<file path="src/rtl/hazard_ctrl.sv">
// Pipeline hazard controller: load-use and mult/div stalls, branch/jump redirect,
// fetch-wait bubbles, plus saturating stall/flush event counters.
module hazard_ctrl #(
   parameter int MDU_CYCLES = 32,
   parameter int CNT_W      = 16
) (
   input  logic             clk,
   input  logic             rst,
   input  logic             IDEX_MemRead,
   input  logic [4:0]       IDEX_Rt,
   input  logic [4:0]       IFID_Rs,
   input  logic [4:0]       IFID_Rt,
   input  logic             IFID_UseRt,
   input  logic             IFID_UseHiLo,
   input  logic             MduStart,
   input  logic             BranchTaken,
   input  logic             Jump,
   input  logic             ImemReady,
   output logic             PCWr,
   output logic             IFIDWr,
   output logic             IFlush,
   output logic             IDEXBubble,
   output logic             MduBusy,
   output logic [CNT_W-1:0] StallCnt,
   output logic [CNT_W-1:0] FlushCnt
);

   localparam int              MW       = $clog2(MDU_CYCLES + 1);
   localparam logic [MW-1:0]   MDU_LOAD = MW'(MDU_CYCLES);
   localparam logic [CNT_W-1:0] CNT_MAX = '1;

   logic [MW-1:0]    mdu_cnt_q, mdu_cnt_d;
   logic [CNT_W-1:0] stall_cnt_q, stall_cnt_d;
   logic [CNT_W-1:0] flush_cnt_q, flush_cnt_d;
   logic             load_use, mdu_haz, stall;

   always_comb begin
      load_use = IDEX_MemRead && (IDEX_Rt != 5'd0) &&
                 ((IDEX_Rt == IFID_Rs) || (IFID_UseRt && (IDEX_Rt == IFID_Rt)));
      mdu_haz  = (mdu_cnt_q != '0) && (IFID_UseHiLo || MduStart);
      stall    = load_use || mdu_haz;
   end

   // Priority: reset clear, stall, redirect, fetch wait, normal advance.
   always_comb begin
      PCWr       = 1'b1;
      IFIDWr     = 1'b1;
      IFlush     = 1'b0;
      IDEXBubble = 1'b0;
      if (rst) begin
         PCWr       = 1'b0;
         IFlush     = 1'b1;
         IDEXBubble = 1'b1;
      end else if (stall) begin
         PCWr       = 1'b0;
         IFIDWr     = 1'b0;
         IDEXBubble = 1'b1;
      end else if (BranchTaken || Jump) begin
         IFlush     = 1'b1;
      end else if (!ImemReady) begin
         PCWr       = 1'b0;
         IFlush     = 1'b1;
      end
   end

   always_comb begin
      mdu_cnt_d   = mdu_cnt_q;
      stall_cnt_d = stall_cnt_q;
      flush_cnt_d = flush_cnt_q;
      if (rst) begin
         mdu_cnt_d   = '0;
         stall_cnt_d = '0;
         flush_cnt_d = '0;
      end else begin
         if (MduStart && !stall)
            mdu_cnt_d = MDU_LOAD;
         else if (mdu_cnt_q != '0)
            mdu_cnt_d = mdu_cnt_q - MW'(1);
         if (!IFIDWr && (stall_cnt_q != CNT_MAX))
            stall_cnt_d = stall_cnt_q + CNT_W'(1);
         if (IFlush && (flush_cnt_q != CNT_MAX))
            flush_cnt_d = flush_cnt_q + CNT_W'(1);
      end
   end

   always_ff @(posedge clk) begin
      mdu_cnt_q   <= mdu_cnt_d;
      stall_cnt_q <= stall_cnt_d;
      flush_cnt_q <= flush_cnt_d;
   end

   assign MduBusy  = (mdu_cnt_q != '0);
   assign StallCnt = stall_cnt_q;
   assign FlushCnt = flush_cnt_q;

endmodule

</file>
<file path="config.mk">
export PLATFORM = ihp-sg13g2
export DESIGN_NAME = hazard_ctrl
export DESIGN_NICKNAME = d
export VERILOG_FILES = /design/src/rtl/hazard_ctrl.sv
export SDC_FILE = /design/constraint.sdc
export NUM_CORES = 1
export LEC_CHECK = 0
export BUFFER_PORTS_ARGS = -buffer_cell sg13g2_buf_4
export CAP_MARGIN = 20
export CORE_MARGIN = 25
export CORE_UTILIZATION = 59
export DETAILED_ROUTE_END_ITERATION = 8
export PLACE_DENSITY = 0.91
export SYNTH_ARGS = -nofsm -noshare
export SYNTH_HDL_FRONTEND = slang
export SYNTH_SLANG_ARGS = --single-unit
</file>
<file path="constraint.sdc">
create_clock -name clk -period 4.3 [get_ports clk]
set_input_delay 0.86 -clock clk [delete_from_list [all_inputs] [get_ports clk]]
set_output_delay 0.86 -clock clk [all_outputs]
set_load 0.03 [all_outputs]
</file>
==> key figures, run 1 <==
Clocking
  • H-tree levels: 3
  • Clock buffer depth: 2
  • CTS clk-pin slew, worst paths: about 0.04 ns
  • Post-CTS sizing: 0
  • Clock Latency Late Sink: 0.22 ns
  • Post-CTS Setup Repair Bufs: 0
  • Clock root cell: buf_4
  • Hold buffers post-CTS: 0
  • CTS tree: built
  • Total clock sinks: 38
  • Number of buffers created by CTS: 9

Routing
  • Post-DRT Antenna Nets: 0
  • DRT Metal2 WL: 5.089 mm
  • Via/cell ratio: ~5.7
  • Wire length per cell: ~23 um
  • Final WL: between 8 and 9 mm
  • First-pass iteration count of the detailed router: 4
  • Drc violations: 0
  • Initial drt markers: between 90 and 100
  • DR WL Metal4: around 180 um
  • Metal3 wire len: 3.472 mm
  • Vias: 2139

Worst setup path
  • CP startpoint kind: input pin
  • CP max FO: 4
  • Worst setup path category: in2out
  • Worst r2r path cells: 7
  • Flop-to-flop setup slack: approximately 2.5 ns
  • Reg-to-Reg Start: mdu_cnt_q[0]
  • CP required: around 3.4 ns
  • Crit path DAT: approximately 1.9 ns
  • CP Capture Type: output port
  • FF-to-FF End: FlushCnt[11]

Final layout
  • Total Nets Final: about 400
  • Ant diodes: 0
  • Non-filler instance count after layout: about 380
  • Layout area overhead: 31.05%
  • Commonest cells after routing, fill and taps aside: buf_4 (69), dfrbpq_1 (38), tiehi (38), nor2_1 (26), a21oi_1 (23)
  • Fill count: 271
  • Most common cell after layout, fill and taps aside: buf_4
  • Share of cells above drive strength 1: 0.2116
  • Post-route design area: approximately 5500 um^2
  • Final core occ: 0.8235

STA
  • Min Tclk post-route: 2.736 ns
  • Max-slew headroom: 0.8385
  • Setup TNS: 0 ns
  • Max-slew violations: 0
  • Max Freq: 0.3655 GHz
  • RSZ-0062 raised after global routing: no
  • Slew of the pin with the lowest slew margin: approximately 0.41 ns
  • Fin crit share: 0.6363
  • Layout Skew: about 0.0033 ns
  • Final setup fails: 0
  • Fin. Hold Viols: 0
  • Max-fanout violation count: 0

Run
  • Max-capacitance violation count: 0

Placed design
  • Gp weighted congestion: roughly 0.54
  • Inst Count DP: roughly 370
  • Post-DP HPWL: ~7.1 mm
  • Port bufs: 60
  • Post-Place Cell Area: about 5300 um^2

Yosys
  • Unique masters post-synth: 37
  • Post-synthesis register bit count: 38
  • Synth warn: 1
  • Sequential fraction of the synthesis area: 0.4469
  • Ranking of synthesized cells by area: dfrbpq_1 (45%), a21oi_1 (5.0%), nor2_1 (4.5%), mux2_1 (4.4%), nand3_1 (3.9%)
  • Area leader, netlist: dfrbpq_1
  • Top-area cell type share of the netlist area: 0.4469
  • Syn Inst Count: about 270
  • Syn Area/Cell: about 16 um^2
  • Netlist Area Pre-Place: 4166 um^2

Run status
  • Outcome: complete, no violations

Power and ir drop
  • Leak pwr: between 0.1 and 0.15 uW
  • Seq pwr share: 0.570
  • Switch share: 0.2619
  • Clk pwr share: 0.161
  • Net switching power: 252.4 uW
  • Comb power frac: 0.269
  • Tot Pwr: around 960 uW
  • Peak supply drop: between 0.001 and 0.0015 V
  • Pwr dens: around 180 nW/um^2
  • Int Pwr: 711.0 uW

GRT
  • Vias in the first global route: between 2000 and 2500
  • Antenna violations before repair: 0
  • GRT Overall Usage: 0.06910
  • First-pass GRT wire length: between 10 and 15 mm
  • Total gr overflow: 0
  • Largest net degree at the start of global routing: 9

Die
  • Die Ht: about 130 um
  • Starting density of the core: 0.6284
  • # rows: 21
  • Core footprint: 6630 um^2
  • Die ar.: ~18000 um^2
  • Boundary Pins: slightly above 60
  • Tapcell count: 0
  • Die Wd: between 100 and 150 um

Worst hold path
  • Worst hold path class: reg2reg
  • Hold Path Cell Cnt: 1
  • WHS Endpoint: mdu_cnt_q[0]
  • HP Start: mdu_cnt_q[0]
[synthesized netlist by cell type]
library cell   n
and3_1         4
or3_2          1
nand3_1       18
or4_1          1
nor2_2         1
buf_2          1
dfrbpq_1      38
xnor2_1        4
nor3_2         1
tiehi          1
nand3b_1       1
or2_1          6
xor2_1         9
mux2_1        10
buf_4          2
a22oi_1        1
and4_1         3
nor4_2         4
inv_1         19
or2_2          1
buf_1          6
a21o_1         9
inv_2          1
and2_1         3
a221oi_1       2
nor4_1         4
and4_2         1
nand2_1       10
nand2b_2       1
nand2b_1       4
o21ai_1       14
nand4_1       10
nor3_1        10
nor2b_1       10
or3_1          6
a21oi_1       23
nor2_1        26
[per-stage QoR]
step                      setup slack (ns)  hold WS [ns]
after global routing                 1.493        0.3636
final                                1.564        0.3397
after global placement               1.593        0.3162
after floorplan                      1.456        0.3000
after CTS                            1.565        0.3419
after detailed placement             1.564        0.3252
[kinds of logic after synthesis]
logic type	Yosys count	synth area share
other	1	0.001742
multiplexers	10	0.04355
AO/OA/AOI/OAI	49	0.1176
XOR/XNOR	13	0.04530
buffers and inverters	29	0.04617
AND/OR/NAND/NOR	126	0.2988
flip-flops	38	0.4469
[worst max-delay path: stages]
cell and delay, ns:
buf_4 0.07, xor2_1 0.11, nor4_2 0.14, a22oi_1 0.14, o21ai_1 0.27, nand2b_1 0.15, nor2_1 0.05, buf_4 0.09
[area by class of cell]
type / count / area, um^2 / share of cell area
Timing Repair Buffer: 73 / 965.3 / 0.1768
Inverter: 20 / 110.7 / 0.02027
Clock inverter: 2 / 10.89 / 0.001994
Multi-Input combinational cell: 198 / 2105 / 0.3855
Sequential cell: 38 / 1862 / 0.3410
Clock buffer: 9 / 130.6 / 0.02393
Tie cell: 38 / 275.8 / 0.05052
[sequential cells by signal, summed over array words and instances, names as in the netlist]
name       flops
StallCnt      16
mdu_cnt_q      6
FlushCnt      16
[power by group through the flow]
stage | Combinational, uW | Clock [uW] | Sequential [uW]
6_report | 259 | 155 | 549
5_1_grt | 282 | 173 | 552
4_1_cts | 258 | 159 | 549
3_5_place_dp | 256 | 0 | 555
3_3_place_gp | 247 | 0 | 553
2_1_floorplan | 156 | 0 | 562
[routing by layer]
| metal | vias to the layer above | global-route usage | share of wire |
|---|---|---|---|
| Metal1 | 1151 | - | - |
| Metal2 | 945 | 0.1894 | 0.58 |
| Metal3 | 43 | 0.09767 | 0.40 |
| Metal4 | 0 | 0 | 0.020 |
| Metal5 | - | 0 | 0 |
[worst max-delay path by stage]
stage / slack [ns] / startpoint / endpoint / cells past startpoint
after floorplan: 1.46 / IDEX_Rt[4] / PCWr / 6
after global placement: 1.59 / IDEX_Rt[0] / PCWr / 8
after detailed placement: 1.56 / IDEX_Rt[0] / PCWr / 8
after CTS: 1.56 / IDEX_Rt[0] / PCWr / 8
after global routing: 1.49 / IDEX_Rt[0] / PCWr / 8
final: 1.56 / IDEX_Rt[0] / PCWr / 8
Note: power is estimated with default switching activity, not from simulation.
==> inputs of run 2 (changes only) <==
ABC_AREA = 1   (was default)
CORE_UTILIZATION = 54   (was 59)
PLACE_DENSITY = 0.84   (was 0.91)
clock period = 2.6 ns   (was 4.3 ns; I/O delays follow)
==> run 2 against run 1 <==
- non-clock buffer count down 1
- register-to-register slack worse by 1.8 ns
- area after synthesis down 1.5%
- routed wire length down 8.6%
- core utilization down 8.6 points
- total power up 70%
- via count down 7.9%
- flip-flop and latch count unchanged
- sequential power up 67%
==> key figures, run 2 <==
Worst hold path
  • Worst hold path class: reg2reg (unchanged)
  • HP Start: mdu_cnt_q[0] (unchanged)
  • Hold Path Cell Cnt: 1 (unchanged)
  • WHS Endpoint: mdu_cnt_q[0] (unchanged)

Worst setup path
  • Most frequent cell on the critical path: nand2_1 (was buf_4)
  • Crit-path cells: buf_4 > inv_1 > nor2_1 > nor4_1 > nand4_1 > nand2_1 > nand2_1 > nand2_1 > nand2_2 > nand2_2 > inv_1 > buf_4 (was buf_4 > xor2_1 > nor4_2 > a22oi_1 > o21ai_1 > nand2b_1 > nor2_1 > buf_4)
  • FF-to-FF End: StallCnt[2] (was FlushCnt[11])
  • CP Capture Type: output port (unchanged)
  • Reg-to-Reg Start: StallCnt[1] (was mdu_cnt_q[0])
  • CP required: 2.08 ns (was 3.44 ns)
  • Worst r2r path cells: 12 (was 7)
  • Worst setup path category: in2out (unchanged)
  • Crit path DAT: 1.40 ns (was 1.88 ns)
  • CP startpoint kind: input pin (unchanged)
  • Flop-to-flop setup slack: 0.69 ns (was 2.47 ns)
  • Crit path largest cell delay: 0.15 ns (was 0.27 ns)
  • CP max FO: 3 (was 4)
  • Worst path slowest cell: nor4_1 (was o21ai_1)

Die
  • Die Ht: 137.2 um (was 134.0 um)
  • Starting density of the core: 0.5710 (was 0.6284)
  • Boundary Pins: 61 (unchanged)
  • Die Wd: 137.2 um (was 134.0 um)
  • Core footprint: 7185 um^2 (was 6630 um^2)
  • # rows: 22 (was 21)
  • Tapcell count: 0 (unchanged)
  • Die ar.: 18810 um^2 (was 17960 um^2)

Yosys
  • Post-synthesis register bit count: 38 (unchanged)
  • Most common cell in the netlist: nand2_1 (was dfrbpq_1)
  • Netlist Area Pre-Place: 4102 um^2 (was 4166 um^2)
  • Area leader, netlist: dfrbpq_1 (unchanged)
  • Syn Inst Count: 272 (was 266)
  • Ranking of synthesized cells by area: dfrbpq_1 (45%), nand2_1 (8.5%), a21oi_1 (6.0%), xnor2_1 (5.3%), nand3_1 (3.5%) (was dfrbpq_1 (45%), a21oi_1 (5.0%), nor2_1 (4.5%), mux2_1 (4.4%), nand3_1 (3.9%))
  • Main synth FF type: dfrbpq_1 (unchanged)
  • Unique masters post-synth: 29 (was 37)
  • Syn Area/Cell: 15.08 um^2 (was 15.66 um^2)
  • Post-synth top cells: nand2_1 (48), dfrbpq_1 (38), a21oi_1 (27) (was dfrbpq_1 (38), nor2_1 (26), a21oi_1 (23))
  • Top-area cell type share of the netlist area: 0.4538 (was 0.4469)
  • Sequential fraction of the synthesis area: 0.4538 (was 0.4469)
  • Synth warn: 1 (unchanged)

Power and ir drop
  • Leak pwr: 0.1521 uW (was 0.1078 uW)
  • Peak supply drop: 0.001896 V (was 0.001180 V)
  • Pwr dens: 309.1 nW/um^2 (was 176.5 nW/um^2)

Clocking
  • Post-CTS Setup Repair Bufs: 0 (unchanged)
  • Post-CTS sizing: 0 (unchanged)
  • Clock root cell: buf_4 (unchanged)
  • H-tree levels: 3 (unchanged)
  • CTS tree: built (unchanged)
  • Number of buffers created by CTS: 9 (unchanged)
  • Clock buffer depth: 2 (unchanged)
  • Hold buffers post-CTS: 0 (unchanged)
  • Total clock sinks: 38 (unchanged)
  • Clock Latency Late Sink: 0.22 ns (about the same)
  • CTS clk-pin slew, worst paths: 0.04 ns (about the same)

Final layout
  • Commonest cells after routing, fill and taps aside: buf_4 (69), nand2_1 (48), dfrbpq_1 (38), tiehi (38), a21oi_1 (27) (was buf_4 (69), dfrbpq_1 (38), tiehi (38), nor2_1 (26), a21oi_1 (23))
  • Share of cells above drive strength 1: 0.2656 (was 0.2116)
  • Total Nets Final: 408 (was 402)
  • Fill count: 331 (was 271)
  • Post-route design area: 5302 um^2 (was 5460 um^2)
  • Ant diodes: 0 (unchanged)
  • Layout area overhead: 29.23% (was 31.05%)
  • Most common cell after layout, fill and taps aside: buf_4 (unchanged)

Routing
  • Via/cell ratio: 5.133 (was 5.659)
  • Post-DRT Antenna Nets: 0 (unchanged)
  • First-pass iteration count of the detailed router: 4 (unchanged)
  • DRT Metal2 WL: 4.847 mm (was 5.089 mm)
  • Final WL: 7.985 mm (was 8.740 mm)
  • DR WL Metal4: 52 um (was 178 um)
  • Wire length per cell: 20.79 um (was 23.12 um)
  • Drc violations: 0 (unchanged)
  • Initial drt markers: 123 (was 94)
  • Vias: 1971 (was 2139)
  • Metal3 wire len: 3.084 mm (was 3.472 mm)

Placed design
  • Gp weighted congestion: 0.4839 (was 0.5445)
  • Post-DP HPWL: 6.654 mm (was 7.100 mm)
  • Port bufs: 60 (unchanged)
  • Post-Place Cell Area: 5160 um^2 (was 5318 um^2)

GRT
  • Antenna violations before repair: 0 (unchanged)
  • First-pass GRT wire length: 12.56 mm (was 13.85 mm)
  • Total gr overflow: 0 (unchanged)
  • GRT Overall Usage: 0.05851 (was 0.06910)
  • Vias in the first global route: 2016 (was 2098)
  • Largest net degree at the start of global routing: 9 (unchanged)

STA
  • Min Tclk post-route: slightly below 2 ns
  • Fin. Hold Viols: 0 (unchanged)
  • Fin crit share: 0.7402
  • Final setup fails: 0 (unchanged)
  • Max Freq: 0.5196 GHz
  • RSZ-0062 raised after global routing: no (unchanged)
  • Setup TNS: 0 ns (unchanged)
  • Layout Skew: 0.004475 ns (was 0.003314 ns)
  • Max-fanout violation count: 0 (unchanged)
  • Max-slew headroom: 0.9150 (was 0.8385)
  • Max-slew violations: 0 (unchanged)
  • Slew of the pin with the lowest slew margin: 0.2130 ns (was 0.4050 ns)

Run
  • Max-capacitance violation count: 0 (unchanged)

Run status
  • Outcome: complete, no violations (unchanged)
-- run 2: changes by cell type after synthesis, moves of 5 or more --
cell     delta
o21ai_1    -11
nand2_2    +13
or2_1       -6
xnor2_1    +11
inv_1       +5
a21o_1      -8
or3_1       -6
mux2_1     -10
nand4_1     -6
nand2_1    +38
nor2_1      -8
-- run 2: through the flow --
step                      cells  worst slack, ns    util  total power (uW)  hold slack [ns]
after global placement      373           0.7190  0.7182              1367           0.2851
after floorplan             309           0.6786       -              1229           0.2633
after global routing        384           0.4373  0.7379              1718           0.3048
final                       384           0.6755  0.7379              1639           0.2937
after CTS                   384           0.6734  0.7379              1651           0.2968
after detailed placement    373           0.6878  0.7182              1384           0.2834
-- run 2: report_power, final --
group	switching (uW)	internal (uW)
combinational	277	177
sequential	36.8	880
clock	138	129
total	452	1190
-- run 2: cell families (layout without fill, tap and decap cells) --
kind of cell	Yosys count	after routing	share of synthesized area
other	1	38	0.001769
buffers and inverters	37	112	0.08182
flip-flops	38	38	0.4538
AO/OA/AOI/OAI	37	37	0.08888
XOR/XNOR	22	22	0.07784
AND/OR/NAND/NOR	137	137	0.2959
-- run 2: worst max path at each step --
stage          slack (ns)          from           to
3_5_place_dp         0.69    IDEX_Rt[4]       IFlush
2_1_floorplan        0.68    IDEX_Rt[4]         PCWr
6_report             0.68    IDEX_Rt[4]       IFlush
3_3_place_gp         0.72    IDEX_Rt[4]       IFlush
5_1_grt              0.44   StallCnt[1]  StallCnt[2]
4_1_cts              0.67  mdu_cnt_q[0]         PCWr
-- run 2: per-layer routing --
| metal | up-vias | part of all wire | global-route usage |
|---|---|---|---|
| Metal5 | - | 0 | 0 |
| Metal3 | 18 | 0.39 | 0.07990 |
| Metal2 | 860 | 0.61 | 0.1638 |
| Metal1 | 1093 | - | - |
| Metal4 | 0 | 0.0065 | 0 |
-- run 2: area by class of cell --
| cell class | instances | area [um^2] | share of cell area |
|---|---|---|---|
| Clock buffer | 9 | 130.6 | 0.02464 |
| Timing Repair Buffer | 72 | 958.0 | 0.1807 |
| Clock inverter | 2 | 10.89 | 0.002053 |
| Sequential cell | 38 | 1862 | 0.3511 |
| Tie cell | 38 | 275.8 | 0.05202 |
| Multi-Input combinational cell | 196 | 1898 | 0.3580 |
| Inverter | 29 | 166.9 | 0.03149 |
-- run 2: worst max-delay path: cells and delay by family --
family	cells	cell delay, ns
buffers and inverters	4	0.25
AND/OR/NAND/NOR	8	0.64
==> inputs of run 3 (changes only) <==
CORE_UTILIZATION = 49   (was 54)
PLACE_DENSITY = 0.81   (was 0.84)
clock period = 1.54 ns   (was 2.6 ns; I/O delays follow)
==> run 3 against run 2 <==
- largest cell class unchanged
- highest routed layer unchanged
- combinational power rose to 3.3 times the previous value
- worst hold slack got worse by 0.067 ns
- critical endpoint is now IFIDWr
- the flow now finishes with violations (setup timing)
- total power rose by 110%
- core utilization rose by 3.7 points
- global-route usage rose by 0.65 points
==> key figures, run 3 (synthesis gave the netlist of run 2 again) <==
Run status
  • Outcome: finished, violations left (was complete, no violations)
  • Violated checks: setup timing

STA
  • Fin. Hold Viols: 0 (unchanged)
  • Min Tclk post-route: between 1.5 and 2 ns
  • Final setup fails: 34 (was 0)
  • Layout Skew: 0.008774 ns (was 0.004475 ns)
  • Final WS setup: -0.1368 ns (was 0.6755 ns)
  • Max-slew violations: 0 (unchanged)
  • RSZ-0062 raised after global routing: yes (was no)
  • Max-fanout violation count: 0 (unchanged)
  • Setup TNS: -2.020 ns (was 0 ns)
  • Max-slew headroom: 0.9186 (was 0.9150)
  • Fin crit share: 1.089
  • Slew of the pin with the lowest slew margin: 0.2042 ns (was 0.2130 ns)
  • Max Freq: about 0.60 GHz

GRT
  • Largest net degree at the start of global routing: 9 (unchanged)
  • Vias in the first global route: 2211 (was 2016)
  • Antenna violations before repair: 0 (unchanged)
  • Total gr overflow: 0 (unchanged)
  • GRT Overall Usage: 0.06501 (was 0.05851)
  • First-pass GRT wire length: 14.28 mm (was 12.56 mm)

Power and ir drop
  • Peak supply drop: 0.01300 V (was 0.001896 V)
  • Leak pwr: 0.1571 uW (was 0.1521 uW)
  • Pwr dens: 571.6 nW/um^2 (was 309.1 nW/um^2)

Clocking
  • Number of buffers created by CTS: 9 (unchanged)
  • Clock buffer depth: 2 (unchanged)
  • Hold buffers post-CTS: 0 (unchanged)
  • CTS tree: built (unchanged)
  • CTS clk-pin slew, worst paths: 0.05 ns (was 0.04 ns)
  • H-tree levels: 3 (unchanged)
  • Clock root cell: buf_4 (unchanged)
  • Clock Latency Late Sink: 0.22 ns (about the same)
  • Total clock sinks: 38 (unchanged)

Worst setup path
  • Worst path slowest cell: dfrbpq_2 (was nor4_1)
  • Crit path DAT: 1.37 ns (was 1.40 ns)
  • Worst setup path category: reg2out (was in2out)
  • Crit path largest cell delay: 0.19 ns (was 0.15 ns)
  • Critical path's top delay family: simple AND/OR/NAND/NOR gates (unchanged)
  • CP max FO: 3 (unchanged)
  • CP Capture Type: output port (unchanged)
  • CP required: 1.23 ns (was 2.08 ns)
  • Crit-path cells: nor2_2 > nand2_2 > nor3_2 > inv_2 > nor2_2 > buf_1 > inv_2 > o21ai_1 > nand2_1 > nand2_2 > buf_2 > buf_8 > buf_16 (was buf_4 > inv_1 > nor2_1 > nor4_1 > nand4_1 > nand2_1 > nand2_1 > nand2_1 > nand2_2 > nand2_2 > inv_1 > buf_4)
  • Crit path buffers/inverters: 6 (was 4)
  • CP startpoint kind: flop (was input pin)

Routing
  • First-pass iteration count of the detailed router: 4 (unchanged)
  • DRT Metal2 WL: 5.826 mm (was 4.847 mm)
  • DR WL Metal4: 287 um (was 52 um)
  • Wire length per cell: 21.27 um (was 20.79 um)
  • Final WL: 9.530 mm (was 7.985 mm)
  • Initial drt markers: 137 (was 123)
  • Drc violations: 0 (unchanged)
  • Via/cell ratio: 4.975 (was 5.133)
  • Vias: 2229 (was 1971)
  • Post-DRT Antenna Nets: 0 (unchanged)
  • Metal3 wire len: 3.416 mm (was 3.084 mm)

Run
  • Max-capacitance violation count: 0 (unchanged)

Final layout
  • Total Nets Final: 472 (was 408)
  • Most common cell after layout, fill and taps aside: buf_4 (unchanged)
  • Commonest cells after routing, fill and taps aside: buf_4 (66), buf_1 (59), tiehi (38), nand2_1 (36), dfrbpq_1 (32) (was buf_4 (69), nand2_1 (48), dfrbpq_1 (38), tiehi (38), a21oi_1 (27))
  • Layout area overhead: 48.92% (was 29.23%)
  • Ant diodes: 0 (unchanged)
  • Share of cells above drive strength 1: 0.3393 (was 0.2656)
  • Final core occ: 0.7746 (was 0.7379)

Die
  • Die Ht: 141.5 um (was 137.2 um)
  • Tapcell count: 0 (unchanged)
  • # rows: 23 (was 22)
  • Die ar.: 20020 um^2 (was 18810 um^2)
  • Boundary Pins: 61 (unchanged)
  • Starting density of the core: 0.5201 (was 0.5710)
  • Die Wd: 141.5 um (was 137.2 um)
  • Core footprint: 7887 um^2 (was 7185 um^2)

Placed design
  • Port bufs: 60 (unchanged)
  • Gp weighted congestion: 0.5009 (was 0.4839)
  • Post-DP HPWL: 6.895 mm (was 6.654 mm)

Worst hold path
  • Worst hold path class: in2reg (was reg2reg)
[run 3: cell type report]
type	instances	area, um^2
multi-input cells	196	2012
flip-flops and latches	38	1872
fillers	350	1778
repair buffers	136	1626
tie cells	38	275.8
inverters	29	181.4
clock buffers	9	130.6
clock inverters	2	10.89
[run 3: worst register-to-register path, delay by kind of cell (launching register included)]
kind | cells | stage delay, ns
buf+inv | 7 | 0.53
compound gates | 1 | 0.08
flops | 1 | 0.19
simple gates | 10 | 0.74
[run 3: worst paths after layout]
path	start	end	slack, ns	cells past startpoint
max	mdu_cnt_q[0]	IFIDWr	-0.14	13
min	rst	StallCnt[12]	0.23	2
max reg2reg	mdu_cnt_q[0]	StallCnt[1]	-0.10	18
min reg2reg	FlushCnt[12]	FlushCnt[12]	0.31	2
[run 3: power by group]
group	total, uW	switching [uW]	internal (uW)
Clock	440	222	218
Sequential	1530	39.4	1490
Combinational	1520	728	791
[run 3: repair_timing]
item | in CTS | in global routing
pin swaps | 5 | 18
gates resized for setup | 10 | 45
endpoints found under the setup margin | 12 | 37
cloned | 0 | 0
setup buffers | 38 | 24
[run 3: metal layers]
metal / vias to the layer above / share of wire / GRT usage
Metal1: 1224 / - / -
Metal2: 961 / 0.61 / 0.1874
Metal3: 44 / 0.36 / 0.08155
Metal4: 0 / 0.030 / 0.004669
Metal5: - / 0 / 0
[run 3: metrics by stage]
stage	power [uW]	instances	setup WS (ns)	instance area (um^2)	hold slack [ns]
after global placement	2389	385	0.02236	5293	0.2776
after floorplan	2078	309	0.002588	4376	0.2633
after CTS	3262	434	-0.06191	5781	0.2162
final	3492	448	-0.1368	6109	0.2270
after detailed placement	2409	385	-0.04509	5293	0.2832
after global routing	3672	448	-0.2478	6109	0.2050
